`config.mk`:
```
export PLATFORM = ihp-sg13g2
export DESIGN_NAME = k054539_host_master
export DESIGN_NICKNAME = d
export VERILOG_FILES = /design/src/rtl/k054539_pkg.sv /design/src/rtl/k054539_cyc_timer.sv /design/src/rtl/k054539_host_master.sv
export SDC_FILE = /design/constraint.sdc
export NUM_CORES = 1
export LEC_CHECK = 0
export BUFFER_PORTS_ARGS = -buffer_cell sg13g2_buf_2
export CORE_ASPECT_RATIO = 1.1
export CORE_MARGIN = 25
export CORE_UTILIZATION = 34
export CTS_BUF_LIST = sg13g2_buf_8
export DETAILED_ROUTE_END_ITERATION = 12
export PLACE_DENSITY_LB_ADDON = 0.12
export SLEW_MARGIN = 20
export SYNTH_ARGS = -nofsm -noshare
export SYNTH_HDL_FRONTEND = slang
export SYNTH_SLANG_ARGS = --single-unit
```
`constraint.sdc`:
```
create_clock -name CLK -period 4 [get_ports CLK]
set_clock_uncertainty 0.2 [all_clocks]
set_input_delay 0.6 -clock CLK [delete_from_list [all_inputs] [get_ports CLK]]
set_output_delay 0.6 -clock CLK [all_outputs]
set_load 0.01 [all_outputs]
```
`src/rtl/k054539_pkg.sv`:
```
// k054539_pkg: shared FSM states, default bus timing and register-address mapping
package k054539_pkg;

  typedef enum logic [2:0] {
    ST_IDLE,
    ST_SETUP,
    ST_CSLOW,
    ST_STROBE,
    ST_HOLD,
    ST_RECOV
  } state_t;

  localparam int CNT_W = 16;

  localparam int DEF_SETUP_CYC    = 1;
  localparam int DEF_CS2STB_CYC   = 1;
  localparam int DEF_STROBE_CYC   = 8;
  localparam int DEF_HOLD_CYC     = 1;
  localparam int DEF_RECOV_CYC    = 2;
  localparam int DEF_WAIT_TIMEOUT = 255;

  // Register bit 8 has no pin; bit 9 lands on AB09, packed here as bus bit 8.
  localparam logic [9:0] AB_LOW_MASK = 10'h0FF;
  localparam logic [9:0] AB09_MASK   = 10'h100;

  function automatic logic [8:0] bus_addr(input logic [9:0] a);
    return 9'(((a >> 1) & AB09_MASK) | (a & AB_LOW_MASK));
  endfunction

endpackage

```
`src/rtl/k054539_cyc_timer.sv`:
```
// k054539_cyc_timer: loadable saturating down-counter with a zero flag
module k054539_cyc_timer
  import k054539_pkg::*;
#(
  parameter int W = CNT_W
) (
  input  logic         clk,
  input  logic         rst,
  input  logic         load_i,
  input  logic         dec_i,
  input  logic [W-1:0] val_i,
  output logic         zero_o
);

  logic [W-1:0] cnt_q, cnt_d;

  // load wins over decrement; the count parks at zero
  always_comb cnt_d = load_i ? val_i : (dec_i && cnt_q != '0) ? cnt_q - W'(1) : cnt_q;

  // count register
  always_ff @(posedge clk) begin
    if (rst) cnt_q <= '0;
    else cnt_q <= cnt_d;
  end

  assign zero_o = cnt_q == '0;

endmodule

```
`src/rtl/k054539_host_master.sv`:
```
// k054539_host_master: valid/ready request stream to 054539 host-bus cycles with WAIT handling
module k054539_host_master
  import k054539_pkg::*;
#(
  parameter int SETUP_CYC    = DEF_SETUP_CYC,
  parameter int CS2STB_CYC   = DEF_CS2STB_CYC,
  parameter int STROBE_CYC   = DEF_STROBE_CYC,
  parameter int HOLD_CYC     = DEF_HOLD_CYC,
  parameter int RECOV_CYC    = DEF_RECOV_CYC,
  parameter int WAIT_TIMEOUT = DEF_WAIT_TIMEOUT
) (
  input  logic       CLK,
  input  logic       RES,
  input  logic       REQ_VALID,
  output logic       REQ_READY,
  input  logic       REQ_WR,
  input  logic [9:0] REQ_ADDR,
  input  logic [7:0] REQ_DATA,
  output logic       RSP_VALID,
  output logic       RSP_WR,
  output logic [7:0] RSP_DATA,
  output logic       RSP_ERR,
  output logic [7:0] PIN_AB,
  output logic       PIN_AB09,
  output logic [7:0] PIN_DB_OUT,
  output logic       PIN_DB_OE,
  input  logic [7:0] PIN_DB_IN,
  output logic       PIN_NCS,
  output logic       PIN_NRD,
  output logic       PIN_NWR,
  input  logic       PIN_WAIT
);

  state_t           state_q, state_d;
  logic             wr_q, wr_d;
  logic [8:0]       addr_q, addr_d;
  logic [7:0]       data_q, data_d;
  logic [7:0]       rdata_q, rdata_d;
  logic             err_q, err_d;
  logic             rsp_q, rsp_d;
  logic             ph_load, ph_zero;
  logic [CNT_W-1:0] ph_val;
  logic             wt_load, wt_dec, wt_zero;

  k054539_cyc_timer #(.W(CNT_W)) u_phase (
    .clk   (CLK),
    .rst   (RES),
    .load_i(ph_load),
    .dec_i (1'b1),
    .val_i (ph_val),
    .zero_o(ph_zero)
  );

  k054539_cyc_timer #(.W(CNT_W)) u_wait (
    .clk   (CLK),
    .rst   (RES),
    .load_i(wt_load),
    .dec_i (wt_dec),
    .val_i (CNT_W'(WAIT_TIMEOUT)),
    .zero_o(wt_zero)
  );

  // phase sequencing: each state loads its length on entry and leaves when the phase count hits zero
  always_comb begin
    state_d = state_q;
    wr_d    = wr_q;
    addr_d  = addr_q;
    data_d  = data_q;
    err_d   = err_q;
    rdata_d = (state_q == ST_STROBE) ? PIN_DB_IN : rdata_q;
    ph_load = 1'b0;
    ph_val  = '0;
    wt_load = 1'b0;
    wt_dec  = 1'b0;
    case (state_q)
      ST_IDLE: if (REQ_VALID) begin
        state_d = ST_SETUP;
        ph_load = 1'b1;
        ph_val  = CNT_W'(SETUP_CYC - 1);
        wr_d    = REQ_WR;
        addr_d  = bus_addr(REQ_ADDR);
        data_d  = REQ_WR ? REQ_DATA : '0;
      end
      ST_SETUP: if (ph_zero) begin
        state_d = ST_CSLOW;
        ph_load = 1'b1;
        ph_val  = CNT_W'(CS2STB_CYC - 1);
      end
      ST_CSLOW: if (ph_zero) begin
        state_d = ST_STROBE;
        ph_load = 1'b1;
        ph_val  = CNT_W'(STROBE_CYC - 1);
        wt_load = 1'b1;
        err_d   = 1'b0;
      end
      ST_STROBE: if (ph_zero) begin
        if (PIN_WAIT || wt_zero) begin
          state_d = ST_HOLD;
          ph_load = 1'b1;
          ph_val  = CNT_W'(HOLD_CYC - 1);
          err_d   = !PIN_WAIT;
        end else begin
          wt_dec = 1'b1;
        end
      end
      ST_HOLD: if (ph_zero) begin
        state_d = ST_RECOV;
        ph_load = 1'b1;
        ph_val  = CNT_W'(RECOV_CYC - 1);
      end
      ST_RECOV: if (ph_zero) state_d = ST_IDLE;
      default: state_d = ST_IDLE;
    endcase
    rsp_d = (state_q == ST_HOLD) && (state_d == ST_RECOV);
  end

  // state and latched access registers; reset drops any access in flight
  always_ff @(posedge CLK) begin
    if (RES) begin
      state_q <= ST_IDLE;
      wr_q    <= 1'b0;
      addr_q  <= '0;
      data_q  <= '0;
      rdata_q <= '0;
      err_q   <= 1'b0;
      rsp_q   <= 1'b0;
    end else begin
      state_q <= state_d;
      wr_q    <= wr_d;
      addr_q  <= addr_d;
      data_q  <= data_d;
      rdata_q <= rdata_d;
      err_q   <= err_d;
      rsp_q   <= rsp_d;
    end
  end

  assign REQ_READY  = (state_q == ST_IDLE) && !RES;
  assign PIN_AB     = addr_q[7:0];
  assign PIN_AB09   = addr_q[8];
  assign PIN_DB_OUT = data_q;
  assign PIN_DB_OE  = wr_q && (state_q inside {ST_SETUP, ST_CSLOW, ST_STROBE, ST_HOLD});
  assign PIN_NCS    = !(state_q inside {ST_CSLOW, ST_STROBE, ST_HOLD});
  assign PIN_NWR    = !((state_q == ST_STROBE) && wr_q);
  assign PIN_NRD    = !((state_q == ST_STROBE) && !wr_q);
  assign RSP_VALID  = rsp_q;
  assign RSP_WR     = rsp_q && wr_q;
  assign RSP_DATA   = (rsp_q && !wr_q) ? rdata_q : '0;
  assign RSP_ERR    = rsp_q && err_q;

endmodule

```
# [After elaboration in Yosys (flattened, before gate mapping)]
# Index checks and enable logic that the tools add are counted.
[totals] regBits=63 input_bits=31 output_inout_bits=33
[classes] n_addsub=2 eq_ne=9 mux=30 n_bitwise=1 n_reduce_logical=30
[op_table] operator="zero test 16 bit" n=2
[op_table] operator="2-to-1 mux 16 bit" n=2
[op_table] operator="2-to-1 mux 8 bit" n=4
[op_table] operator="nonzero test 16 bit" n=2
[op_table] operator="subtractor 16 x 1 -> 16 bit, second input constant" n=2
[op_table] operator="2-to-1 mux 3 bit" n=8
[op_table] operator="case mux 3 bit (6 select lines)" n=1
[op_table] operator="2-to-1 mux 1 bit" n=12
[op_table] operator="== test 3 bit, second input constant" n=3
[op_table] operator="logical AND 1 bit" n=9
[op_table] operator="bitwise OR 9 x 8 -> 9 bit" n=1
[op_table] operator="== test 3 x 2 -> 1 bit, second input constant" n=2
[op_table] operator="zero test 1 bit" n=6
[op_table] operator="case mux 3 bit (2 select lines)" n=1
[op_table] operator="nonzero test 2 bit" n=3
[op_table] operator="inequality test 2 bit, second input constant" n=2
[op_table] operator="AND reduction 4 bit" n=1
[op_table] operator="nonzero test 4 bit" n=1
[op_table] operator="== test 3 x 1 -> 1 bit, second input constant" n=1
[op_table] operator="zero test 3 bit" n=1
[op_table] operator="case mux 1 bit (3 select lines)" n=1
[op_table] operator="nonzero test 3 bit" n=1
[op_table] operator="OR reduction 3 bit" n=1
[op_table] operator="inequality test 2 x 1 -> 1 bit, second input constant" n=1
[op_table] operator="4 further kinds" n=4

# [Logic depth before layout (Yosys ltp)]
# Gate-level depths: netlist of the first run.
[logic_depth] depth_word=8 mapped_depth=7

# [Cells and area by module]
# A second synthesis of the first run with hierarchy kept.
[unflattened] cells_unflattened=419 area_unflattened_um2=6606.1
[modules_own_cells] mod="k054539_cyc_timer" n_inst=2 cells_per_inst=119 area_each_um2=1836.1 seq_area_each_um2=783.8
[modules_own_cells] mod="k054539_host_master" n_inst=1 cells_per_inst=181 area_each_um2=2933.8 seq_area_each_um2=1518.7

# [Worst setup path before layout of the first run]
# No wires, ideal clock.
[synth_path] kind="input to output" from="in RES" to="out REQ_READY" t_arrival_ps=916 t_required_ps=3200 slack_ps=2284 stages=3 path_buffers=1 path_cell_list="buf_1 nor2_1 and2_1"
[synth_via] elab_chain_cells=2
[synth_rtl] element="start, declared" line_no="k054539_host_master.sv:13" rtl="input logic RES,"
[synth_rtl] element="zero test 1 bit" line_no="k054539_host_master.sv:138" rtl="assign REQ_READY = (state_q == ST_IDLE) && !RES;"
[synth_rtl] element="logical AND 1 bit" line_no="k054539_host_master.sv:138"
[synth_rtl] element="end, declared" line_no="k054539_host_master.sv:15" rtl="output logic REQ_READY,"
# Every way passes these cells.

# [Final worst setup path of the first run]
[layout_path] from="reg u_phase.cnt_q[0]" to="reg u_wait.cnt_q[10]"
[layout_via] elab_chain_cells=4 word_cells_on_any_way=7 cone_classes="4 x mux; 3 x reduce/logical"
[layout_rtl] element="start, declared" line_no="k054539_cyc_timer.sv:15" rtl="logic [W-1:0] cnt_q, cnt_d;"
[layout_rtl] element="start signal, assigned" line_no="k054539_cyc_timer.sv:23" rtl="else cnt_q <= cnt_d;"
[layout_rtl] element="zero test 16 bit (*)" line_no="k054539_cyc_timer.sv:26" rtl="assign zero_o = cnt_q == '0;"
[layout_rtl] element="2-to-1 mux 1 bit, on equally long branches" line_no="k054539_host_master.sv:89, k054539_host_master.sv:96"
[layout_rtl] element="2-to-1 mux 1 bit" line_no="k054539_host_master.sv:75" rtl="case (state_q)"
[layout_rtl] element="OR reduction 2 bit (no source line) or logical AND 1 bit (tied branches)"
[layout_rtl] element="end signal, assigned" line_no="k054539_cyc_timer.sv:23"
[layout_rtl] element="end, declared" line_no="k054539_cyc_timer.sv:15"
# Mark *: on every way between the ends. The rest lies on a longest branch, timed or not.
# A chain may end at the register's enable or synchronous reset.

==> results of run 1 <==
==> metrics by stage <==
stage / power (mW) / area (µm²)
after floorplan: 1.35 / 6430
after global placement: 1.50 / 6990
after detailed placement: 1.51 / 6990
after CTS: 2.00 / 7400
after global routing: 2.10 / 7400
final: 1.98 / 7400
==> worst paths after layout <==
check	startpoint	to	slack, ns	cells past startpoint
worst max-delay path	u_phase.cnt_q[0]	u_wait.cnt_q[10]	2.01	6
worst min-delay path	state_q[1]	state_q[1]	0.08	1
worst max register to register	u_phase.cnt_q[0]	u_wait.cnt_q[10]	2.01	6
worst min register to register	state_q[1]	state_q[1]	0.08	1
==> state kept, by name, summed over array words and instances, names as in the netlist <==
register and count:
u_phase.cnt_q 16, u_wait.cnt_q 16, addr_q 9, PIN_DB_OUT 8, rdata_q 8, state_q 3
RSP_VALID 1, err_q 1, wr_q 1
==> report_power, final <==
part	internal, mW	total [mW]	switching [mW]
registers	0.968	1.01	0.0404
clock network	0.309	0.480	0.170
logic	0.173	0.490	0.317
==> worst register-to-register path, stage by stage (launching register included) <==
cell	delay (ns)
dfrbpq_1	0.22
nor4_2	0.29
nand4_1	0.32
buf_1	0.20
or4_1	0.31
or3_1	0.18
mux2_1	0.14
==> cell type report <==
cell class,instances,area [µm²],share of cell area
sequential,63,3090,0.417
multi-input combinational,280,2690,0.363
timing repair buffer,85,729,0.0986
tie,63,457,0.0618
clock buffer,17,401,0.0542
inverter,6,32.7,0.00442
clock inverter,1,5.44,0.000736
==> per-layer routing <==
metal | global-route usage | vias to the layer above | part of all wire
Metal1 | - | 1574 | -
Metal2 | 0.128 | 1226 | 0.58
Metal3 | 0.0758 | 27 | 0.41
Metal4 | 0 | 2 | 0.0098
Metal5 | 0 | - | 0.000085
==> layout by cell type (no fill, tap or decap), types with 6 or more instances in the layout <==
cell type and count:
buf_2 62, dfrbpq_1 63, o21ai_1 12, or2_1 10
nor4_1 12, nand2_1 59, nand3_1 11, and2_1 17
buf_8 17, nor3_1 26, buf_1 23, nor2_1 25
a21oi_1 49, nand2b_1 6, xnor2_1 8, nor4_2 6
inv_1 7, tiehi 63
==> cell families after synthesis <==
group	after synthesis	share of synthesized area
AND/OR/NAND/NOR	199	0.309
AO/OA/AOI/OAI	70	0.113
flip-flops	63	0.516
buffers and inverters	27	0.0337
XOR/XNOR	9	0.0218
multiplexers	2	0.00607
other	1	0.00121
==> impl_metrics.csv, run 1 <==
group,metric,value,unit
outcome,status,"complete, but fails checks",
outcome,violations,"max-fanout violations",
synthesis,synth-seq-area-share,0.516,
worst_setup_path,crit_type,"flip-flop to flip-flop",
timing,setup_viol,0,
detailed_routing,dr.pass1.iters,4,
cts,cts_resized,0,
cts,cts-hold-fix-buffers,0,
timing,period_minus_slack,1.99,ns
placement,post-place-ws,1.96,ns
detailed_routing,initialDrtViolationCount,87,
placement,placedCellCount,497,
worst_setup_path,end_kind,"flip-flop",
cts,worstSkewPairLatency,0.22,ns
synthesis,synthCells,371,
floorplan,die-area,33400,µm²
synthesis,syn-cell-area,5980,µm²
synthesis,ys_types,30,
detailed_routing,wl_metal3,4830,µm
grt,grt_max_degree,17,
synthesis,synth_largest_area_cell,"dfrbpq_1",
timing,layout_setup_ws,2.01,ns
worst_setup_path,slowest_stage,"nand4_1",
floorplan,rows,36,
cells_and_area,synthToLayoutAreaGrowth,23.7,%
synthesis,synth_area_leaders,"dfrbpq_1 (52%), a21oi_1 (7.4%), nand2_1 (7.2%)",
detailed_routing,postRouteAntennaNets,0,
grt,grt_use_total,0.0496,
detailed_routing,metal4_length,115,µm
cts,clockRootBuffer,"buf_8",
cells_and_area,finalNonFillerCells,515,
power_and_ir_drop,p_leak,629,nW
cells_and_area,fin_util,0.432,
worst_setup_path,cpPeakStageDelay,0.32,ns
min_path,hold_path.class,"flip-flop to flip-flop",
detailed_routing,routed_wirelength,11800,µm
floorplan,die_w,176,µm
timing,rsz0062_at_grt,"false",
synthesis,ys_ff_latch,63,
worst_setup_path,critPathRequiredTime,3.90,ns
cts,cts_tree,"built",
synthesis,synth.top_cell.area_share,0.516,
worst_setup_path,cp_top_family,"simple AND/OR/NAND/NOR gates",
detailed_routing,drc,0,
worst_setup_path,crit_chain,"nor4_2, nand4_1, buf_1, or4_1, or3_1, mux2_1",
worst_setup_path,critPathMaxFanout,7,
synthesis,yosys_warnings,1,
floorplan,taps,0,
cts,clockBufferDepth,2,
cts,cts_buffers,17,
timing,max_slew_margin,0.820,
floorplan,initial_core_util,0.349,
placement,place_congestion,0.501,
floorplan,die_h,189,µm
synthesis,synth_area_per_cell,16.1,µm²
cells_and_area,drive_gt1_frac,0.165,
cts,cts_setup_buffers,0,
cts,clk_pin_slew,0.03,ns
detailed_routing,vias_per_cell,5.49,
grt,grt-ovfl-total,0,
timing,holdWs,0.0790,ns
cells_and_area,fin_nets,547,
timing,hold_violations,0,
worst_setup_path,crit_arrival,1.89,ns
placement,hpwlAfterDp,9320,µm
grt,antenna_found_initial,0,
job,maxCapViolCount,0,
placement,numPortBuffers,62,
cts,cts.sinks,63,
synthesis,synth_common_cells,"dfrbpq_1 (63), nand2_1 (59), a21oi_1 (49)",
grt,grt_pass1_wl,18800,µm
floorplan,core,17100,µm²
cts,cts_max_level,4,
detailed_routing,vias,2829,
timing,tns,0,ns
worst_setup_path,critical_path_buf_inv_count,1,
synthesis,yosysMostFrequentCell,"dfrbpq_1",
detailed_routing,routedWlPerCell,22.9,µm
timing,worstMarginPinSlew,0.452,ns
power_and_ir_drop,vdd_drop_max,3.49,mV
synthesis,synth-main-ff-cell,"dfrbpq_1",
detailed_routing,drt-metal2-wl,6850,µm
timing,drv_fanout,1,
cells_and_area,fillerInstances,1102,
grt,grt_pass1_vias,2950,
timing,finalCritPeriodShare,0.497,
timing,fmax,503,MHz
timing,slew_violations,0,
power_and_ir_drop,pwr_density_cell,267,nW/µm²
worst_setup_path,startpoint_type,"flip-flop",
cells_and_area,num_antenna_cells,0,
floorplan,ios,64,
Note: power is estimated with default switching activity, not from simulation.
==> run 2, diff against run 1 <==
--- a/config.mk
+++ b/config.mk
@@ -5,6 +5,7 @@
 export SDC_FILE = /design/constraint.sdc
 export NUM_CORES = 1
 export LEC_CHECK = 0
+export ABC_AREA = 1
 export BUFFER_PORTS_ARGS = -buffer_cell sg13g2_buf_2
 export CORE_ASPECT_RATIO = 1.1
 export CORE_MARGIN = 25
==> constraint.sdc (replaced) <==
create_clock -name CLK -period 1.6 [get_ports CLK]
set_clock_uncertainty 0.2 [all_clocks]
set_input_delay 0.24 -clock CLK [delete_from_list [all_inputs] [get_ports CLK]]
set_output_delay 0.24 -clock CLK [all_outputs]
set_load 0.01 [all_outputs]
==> impl_metrics.csv, run 2 <==
group,metric,value,unit
synthesis,syn-cell-area,5790,µm²
grt,antenna_found_initial,0,
timing,hold_violations,0,
timing,max_slew_margin,0.914,
floorplan,ios,64,
detailed_routing,postRouteAntennaNets,0,
synthesis,synthCells,389,
detailed_routing,initialDrtViolationCount,96,
worst_setup_path,cp_top_family,"simple AND/OR/NAND/NOR gates",
detailed_routing,drc,0,
synthesis,synth_common_cells,"dfrbpq_1 (63), inv_1 (57), nor2_1 (49)",
timing,worstMarginPinSlew,0.216,ns
worst_setup_path,cpPeakStageDelay,0.19,ns
power_and_ir_drop,pwr_density_cell,644,nW/µm²
worst_setup_path,slowest_stage,"dfrbpq_1",
worst_setup_path,critPathMaxFanout,6,
cts,clockBufferDepth,2,
floorplan,die_w,174,µm
cts,cts_tree,"built",
worst_setup_path,crit_arrival,1.41,ns
cts,worstSkewPairLatency,0.22,ns
floorplan,taps,0,
synthesis,synth-main-ff-cell,"dfrbpq_1",
timing,period_minus_slack,1.51,ns
min_path,hold_path.class,"primary input to flip-flop",
timing,fmax,661,MHz
placement,hpwlAfterDp,8740,µm
cts,clockRootBuffer,"buf_8",
worst_setup_path,crit_chain,"nor2_2, nand3_1, nor2_2, nand4_1, buf_4, nor2_2, buf_2, nand2b_1, nand2_1, a21oi_1",
synthesis,synth_largest_area_cell,"dfrbpq_1",
synthesis,synth.top_cell.area_share,0.533,
detailed_routing,vias,2859,
worst_setup_path,cpMostUsedCell,"nor2_2",
cts,cts_buffers,17,
synthesis,ys_ff_latch,63,
cells_and_area,synthToLayoutAreaGrowth,34.9,%
worst_setup_path,crit_type,"flip-flop to flip-flop",
worst_setup_path,critical_path_buf_inv_count,2,
synthesis,synth_area_per_cell,14.9,µm²
synthesis,yosys_warnings,1,
grt,grt_use_total,0.0482,
placement,place_congestion,0.508,
worst_setup_path,end_kind,"flip-flop",
floorplan,core,16400,µm²
cells_and_area,num_antenna_cells,0,
cells_and_area,mostFrequentLayoutCells,"buf_2 (64), tiehi (63), dfrbpq_1 (60)",
power_and_ir_drop,p_leak,571,nW
detailed_routing,dr.pass1.iters,4,
timing,tns,0,ns
cts,cts.sinks,63,
timing,setup_viol,0,
cells_and_area,drive_gt1_frac,0.206,
floorplan,initial_core_util,0.353,
cells_and_area,fillerInstances,1025,
timing,slew_violations,0,
timing,drv_fanout,1,
worst_setup_path,critPathRequiredTime,1.50,ns
outcome,status,"complete, but fails checks",
floorplan,die_h,187,µm
grt,grt_pass1_vias,2927,
detailed_routing,routedWlPerCell,19.4,µm
grt,grt-ovfl-total,0,
floorplan,rows,35,
cells_and_area,final_common_cell,"buf_2",
placement,numPortBuffers,62,
floorplan,die-area,32600,µm²
grt,grt_pass1_wl,17600,µm
cts,clk_pin_slew,0.03,ns
cells_and_area,fin_util,0.477,
timing,finalCritPeriodShare,0.946,
detailed_routing,vias_per_cell,4.94,
synthesis,yosysMostFrequentCell,"dfrbpq_1",
timing,rsz0062_at_grt,"true",
synthesis,ys_types,26,
outcome,violations,"max-fanout violations",
cells_and_area,fin_nets,611,
worst_setup_path,startpoint_type,"flip-flop",
power_and_ir_drop,vdd_drop_max,8.27,mV
job,maxCapViolCount,0,
grt,grt_max_degree,17,
detailed_routing,routed_wirelength,11200,µm
synthesis,synth_area_leaders,"dfrbpq_1 (53%), a21oi_1 (7.5%), nor2_1 (6.1%)",
cells_and_area,reg_top3,"u_phase.cnt_q (16), u_wait.cnt_q (16), addr_q (9)",
cts,cts_max_level,4,
synthesis,synth-seq-area-share,0.533,
[run 2: cell count changes in the layout (fill, tap and decap cells not counted), moves of 16 or more]
cell | before | now
inv_1 | 7 | 55
nor3_1 | 26 | 10
nand2_1 | 59 | 41
nor2_1 | 25 | 43
dlygate4sd3_1 | 0 | 18
and2_1 | 17 | 1
[run 2: timing repair]
item                                    in CTS  in global routing
setup buffers                                0                  8
hold buffers                                15                  3
resized for setup                            0                 15
endpoints found under the setup margin       0                 32
hold endpoints to repair                    15                  3
[run 2: cells by family (layout without fill, tap and decap cells)]
group                     Yosys count  in the layout  share of synthesized area
and+or+nand+nor                   169            169                      0.245
AOI/OAI and AO/OA                  78             78                      0.125
buffers and inverters              70            198                     0.0758
DFF                                63             63                      0.533
xor gates and xnor gates            8              8                     0.0201
other                               1             63                    0.00125
[run 2: final timing paths]
kind                     from               end  slack [ns]  cells after the start
max          u_phase.cnt_q[3]  u_wait.cnt_q[14]        0.09                     10
min               REQ_DATA[1]     PIN_DB_OUT[1]        0.01                      3
max reg2reg  u_phase.cnt_q[3]  u_wait.cnt_q[14]        0.09                     10
min reg2reg  u_wait.cnt_q[15]  u_wait.cnt_q[15]        0.08                      2
[run 2: worst reg2reg max path, stage by stage, from the launching register on]
cell,delay (ns)
dfrbpq_1,0.19
nor2_2,0.07
nand3_1,0.11
nor2_2,0.09
nand4_1,0.15
buf_4,0.13
nor2_2,0.14
buf_2,0.13
nand2b_1,0.07
nand2_1,0.04
a21oi_1,0.06
[run 2: stage by stage]
stage	std cells	hold WS (ns)	instance area [µm²]	setup WS [ns]	total power, mW
2_1_floorplan	451	0.0541	6240	0.209	3.34
3_3_place_gp	535	0.0686	7000	0.0545	3.73
3_5_place_dp	535	0.0751	7000	0.0285	3.74
4_1_cts	568	0.000806	7650	0.00876	5.01
5_1_grt	579	0.000835	7810	-0.0329	5.34
6_report	579	0.0121	7810	0.0861	5.03
[run 2: layout make-up]
| type | instances | area, µm² | area share |
|---|---|---|---|
| multi-input cells | 255 | 2300 | 0.294 |
| clock buffers | 17 | 401 | 0.0513 |
| flip-flops and latches | 63 | 3090 | 0.396 |
| repair buffers | 123 | 1240 | 0.159 |
| tie cells | 63 | 457 | 0.0585 |
| inverters | 57 | 316 | 0.0404 |
| clock inverters | 1 | 5.44 | 0.000697 |
[run 2: routing by layer]
metal / wire (µm) / global-route usage
Metal2: 6510 / 0.126
Metal3: 4580 / 0.0731
Metal4: 156 / 0.000140
Metal5: 0 / 0
[run 2: where the power goes]
group	total [mW]	switching [mW]	internal, mW
sequential	2.52	0.0811	2.44
clock	1.21	0.437	0.772
combinational	1.30	0.739	0.559
==> run 3, diff against run 2 <==
--- a/config.mk
+++ b/config.mk
@@ -5,7 +5,7 @@
 export SDC_FILE = /design/constraint.sdc
 export NUM_CORES = 1
 export LEC_CHECK = 0
-export ABC_AREA = 1
+export ABC_AREA = 0
 export BUFFER_PORTS_ARGS = -buffer_cell sg13g2_buf_2
 export CORE_ASPECT_RATIO = 1.1
 export CORE_MARGIN = 25
==> impl_metrics.csv, run 3 (synthesis results as in run 1) <==
group,metric,value,unit
cts,cts_tree,"built",
floorplan,die_w,176,µm
placement,place_congestion,0.499,
min_path,hp-start,"RES",
cells_and_area,final_area,8120,µm²
worst_setup_path,crit_type,"flip-flop to flip-flop",
power_and_ir_drop,pwr_density_cell,640,nW/µm²
floorplan,initial_core_util,0.349,
timing,finalCritPeriodShare,0.954,
worst_setup_path,critPathRequiredTime,1.51,ns
detailed_routing,initialDrtViolationCount,153,
grt,antenna_found_initial,0,
detailed_routing,drc,0,
worst_setup_path,reg2reg_to,"u_wait.cnt_q[10]",
timing,setup_viol,0,
min_path,hold_path.class,"primary input to flip-flop",
timing,period_minus_slack,1.53,ns
grt,grt_max_degree,17,
cts,worstSkewPairLatency,0.23,ns
detailed_routing,vias,3094,
floorplan,ios,64,
cells_and_area,mostFrequentLayoutCells,"buf_2 (67), tiehi (63), dfrbpq_1 (60)",
grt,grt_use_total,0.0521,
cells_and_area,reg_top3,"u_phase.cnt_q (16), u_wait.cnt_q (16), addr_q (9)",
placement,place_area,7260,µm²
power_and_ir_drop,p_leak,603,nW
placement,numPortBuffers,62,
cells_and_area,final_common_cell,"buf_2",
grt,grt_pass1_vias,3129,
cts,cts.sinks,63,
cells_and_area,fin_nets,606,
worst_setup_path,rr_worst_depth,6,
timing,fmax,655,MHz
cts,clockBufferDepth,2,
timing,drv_fanout,1,
timing,worstMarginPinSlew,0.307,ns
timing,rsz0062_at_grt,"true",
cts,clockRootBuffer,"buf_8",
detailed_routing,dr.pass1.iters,4,
cells_and_area,fillerInstances,1029,
timing,slew_violations,0,
cts,clk_pin_slew,0.03,ns
detailed_routing,vias_per_cell,5.39,
job,maxCapViolCount,0,
cts,cts_max_level,4,
grt,grt-ovfl-total,0,
worst_setup_path,r2r_start,"u_phase.cnt_q[13]",
outcome,status,"complete, but fails checks",
floorplan,rows,36,
worst_setup_path,critPathMaxFanout,7,
floorplan,taps,0,
detailed_routing,routed_wirelength,12400,µm
placement,placedCellCount,528,
floorplan,die-area,33400,µm²
cts,cts_buffers,17,
min_path,hold_depth,2,
outcome,violations,"max-fanout violations",
placement,hpwlAfterDp,9530,µm
cells_and_area,num_antenna_cells,0,
timing,hold_violations,0,
detailed_routing,postRouteAntennaNets,0,
cells_and_area,synthToLayoutAreaGrowth,35.7,%
cells_and_area,fin_util,0.474,
timing,max_slew_margin,0.878,
floorplan,die_h,189,µm
grt,grt_pass1_wl,19700,µm
worst_setup_path,end_kind,"flip-flop",
worst_setup_path,r2r_slack,0.07,ns
floorplan,core,17100,µm²
cells_and_area,drive_gt1_frac,0.176,
power_and_ir_drop,vdd_drop_max,9.40,mV
cells_and_area,finalNonFillerCells,574,
detailed_routing,routedWlPerCell,21.5,µm
worst_setup_path,crit_arrival,1.44,ns
worst_setup_path,startpoint_type,"flip-flop",
min_path,whs_endpoint,"u_phase.cnt_q[1]",
run 3: where the power goes:
part / switching [mW] / total, mW / internal (mW)
Sequential: 0.0995 / 2.52 / 2.42
Combinational: 0.842 / 1.46 / 0.618
Clock: 0.442 / 1.21 / 0.772
Total: 1.38 / 5.19 / 3.81
run 3: metal layers:
metal   part of all wire  routed length (µm)  up-vias  GRT usage
Metal3              0.42                5180       51     0.0792
Metal4             0.020                 250        0   0.000397
Metal1                 -                   -     1697          -
Metal2              0.56                6920     1346      0.135
Metal5                 0                   0        -          0
run 3: layout make-up:
cell class | instances | area (µm²) | share of cell area
Tie cell | 63 | 457 | 0.0563
Inverter | 6 | 32.7 | 0.00402
Sequential cell | 63 | 3090 | 0.381
Multi-Input combinational cell | 280 | 2700 | 0.332
Clock buffer | 17 | 401 | 0.0494
Timing Repair Buffer | 144 | 1430 | 0.176
Clock inverter | 1 | 5.44 | 0.000671
run 3: worst max-delay path, stage by stage (launching register included):
cell and delay [ns]:
dfrbpq_2 0.19, nor4_2 0.19, nand4_1 0.15, buf_4 0.12, or4_1 0.26, or3_1 0.17, mux2_1 0.13
run 3: through the flow:
stage	setup TNS, ns	hold slack, ns	worst slack [ns]	power (mW)
finish	0	0.0150	0.0730	5.19
floorplan	0	0.0634	0.0296	3.39
detailed placement	0	0.0829	0.0269	3.96
CTS	0	0.00720	0.0416	5.24
global placement	0	0.0824	0.0490	3.94
global route	-0.0764	0.0143	-0.0164	5.53
run 3: how the worst max path moves through the flow:
stage | depth (start not counted) | slack (ns) | endpoint | from
3_3_place_gp | 5 | 0.05 | u_wait.cnt_q[2] | state_q[1]
3_5_place_dp | 5 | 0.03 | u_wait.cnt_q[2] | state_q[1]
4_1_cts | 6 | 0.04 | u_wait.cnt_q[10] | u_phase.cnt_q[11]
2_1_floorplan | 7 | 0.03 | u_wait.cnt_q[10] | u_phase.cnt_q[0]
6_report | 6 | 0.07 | u_wait.cnt_q[10] | u_phase.cnt_q[13]
5_1_grt | 6 | -0.02 | u_wait.cnt_q[10] | u_phase.cnt_q[8]
run 3: repair_timing:
item	4_1_cts	5_1_grt
hold buffers	25	0
pin swaps	0	6
setup buffers	0	3
endpoints found under the hold margin	25	0
resized for setup	1	7
endpoints found under the setup margin	2	24
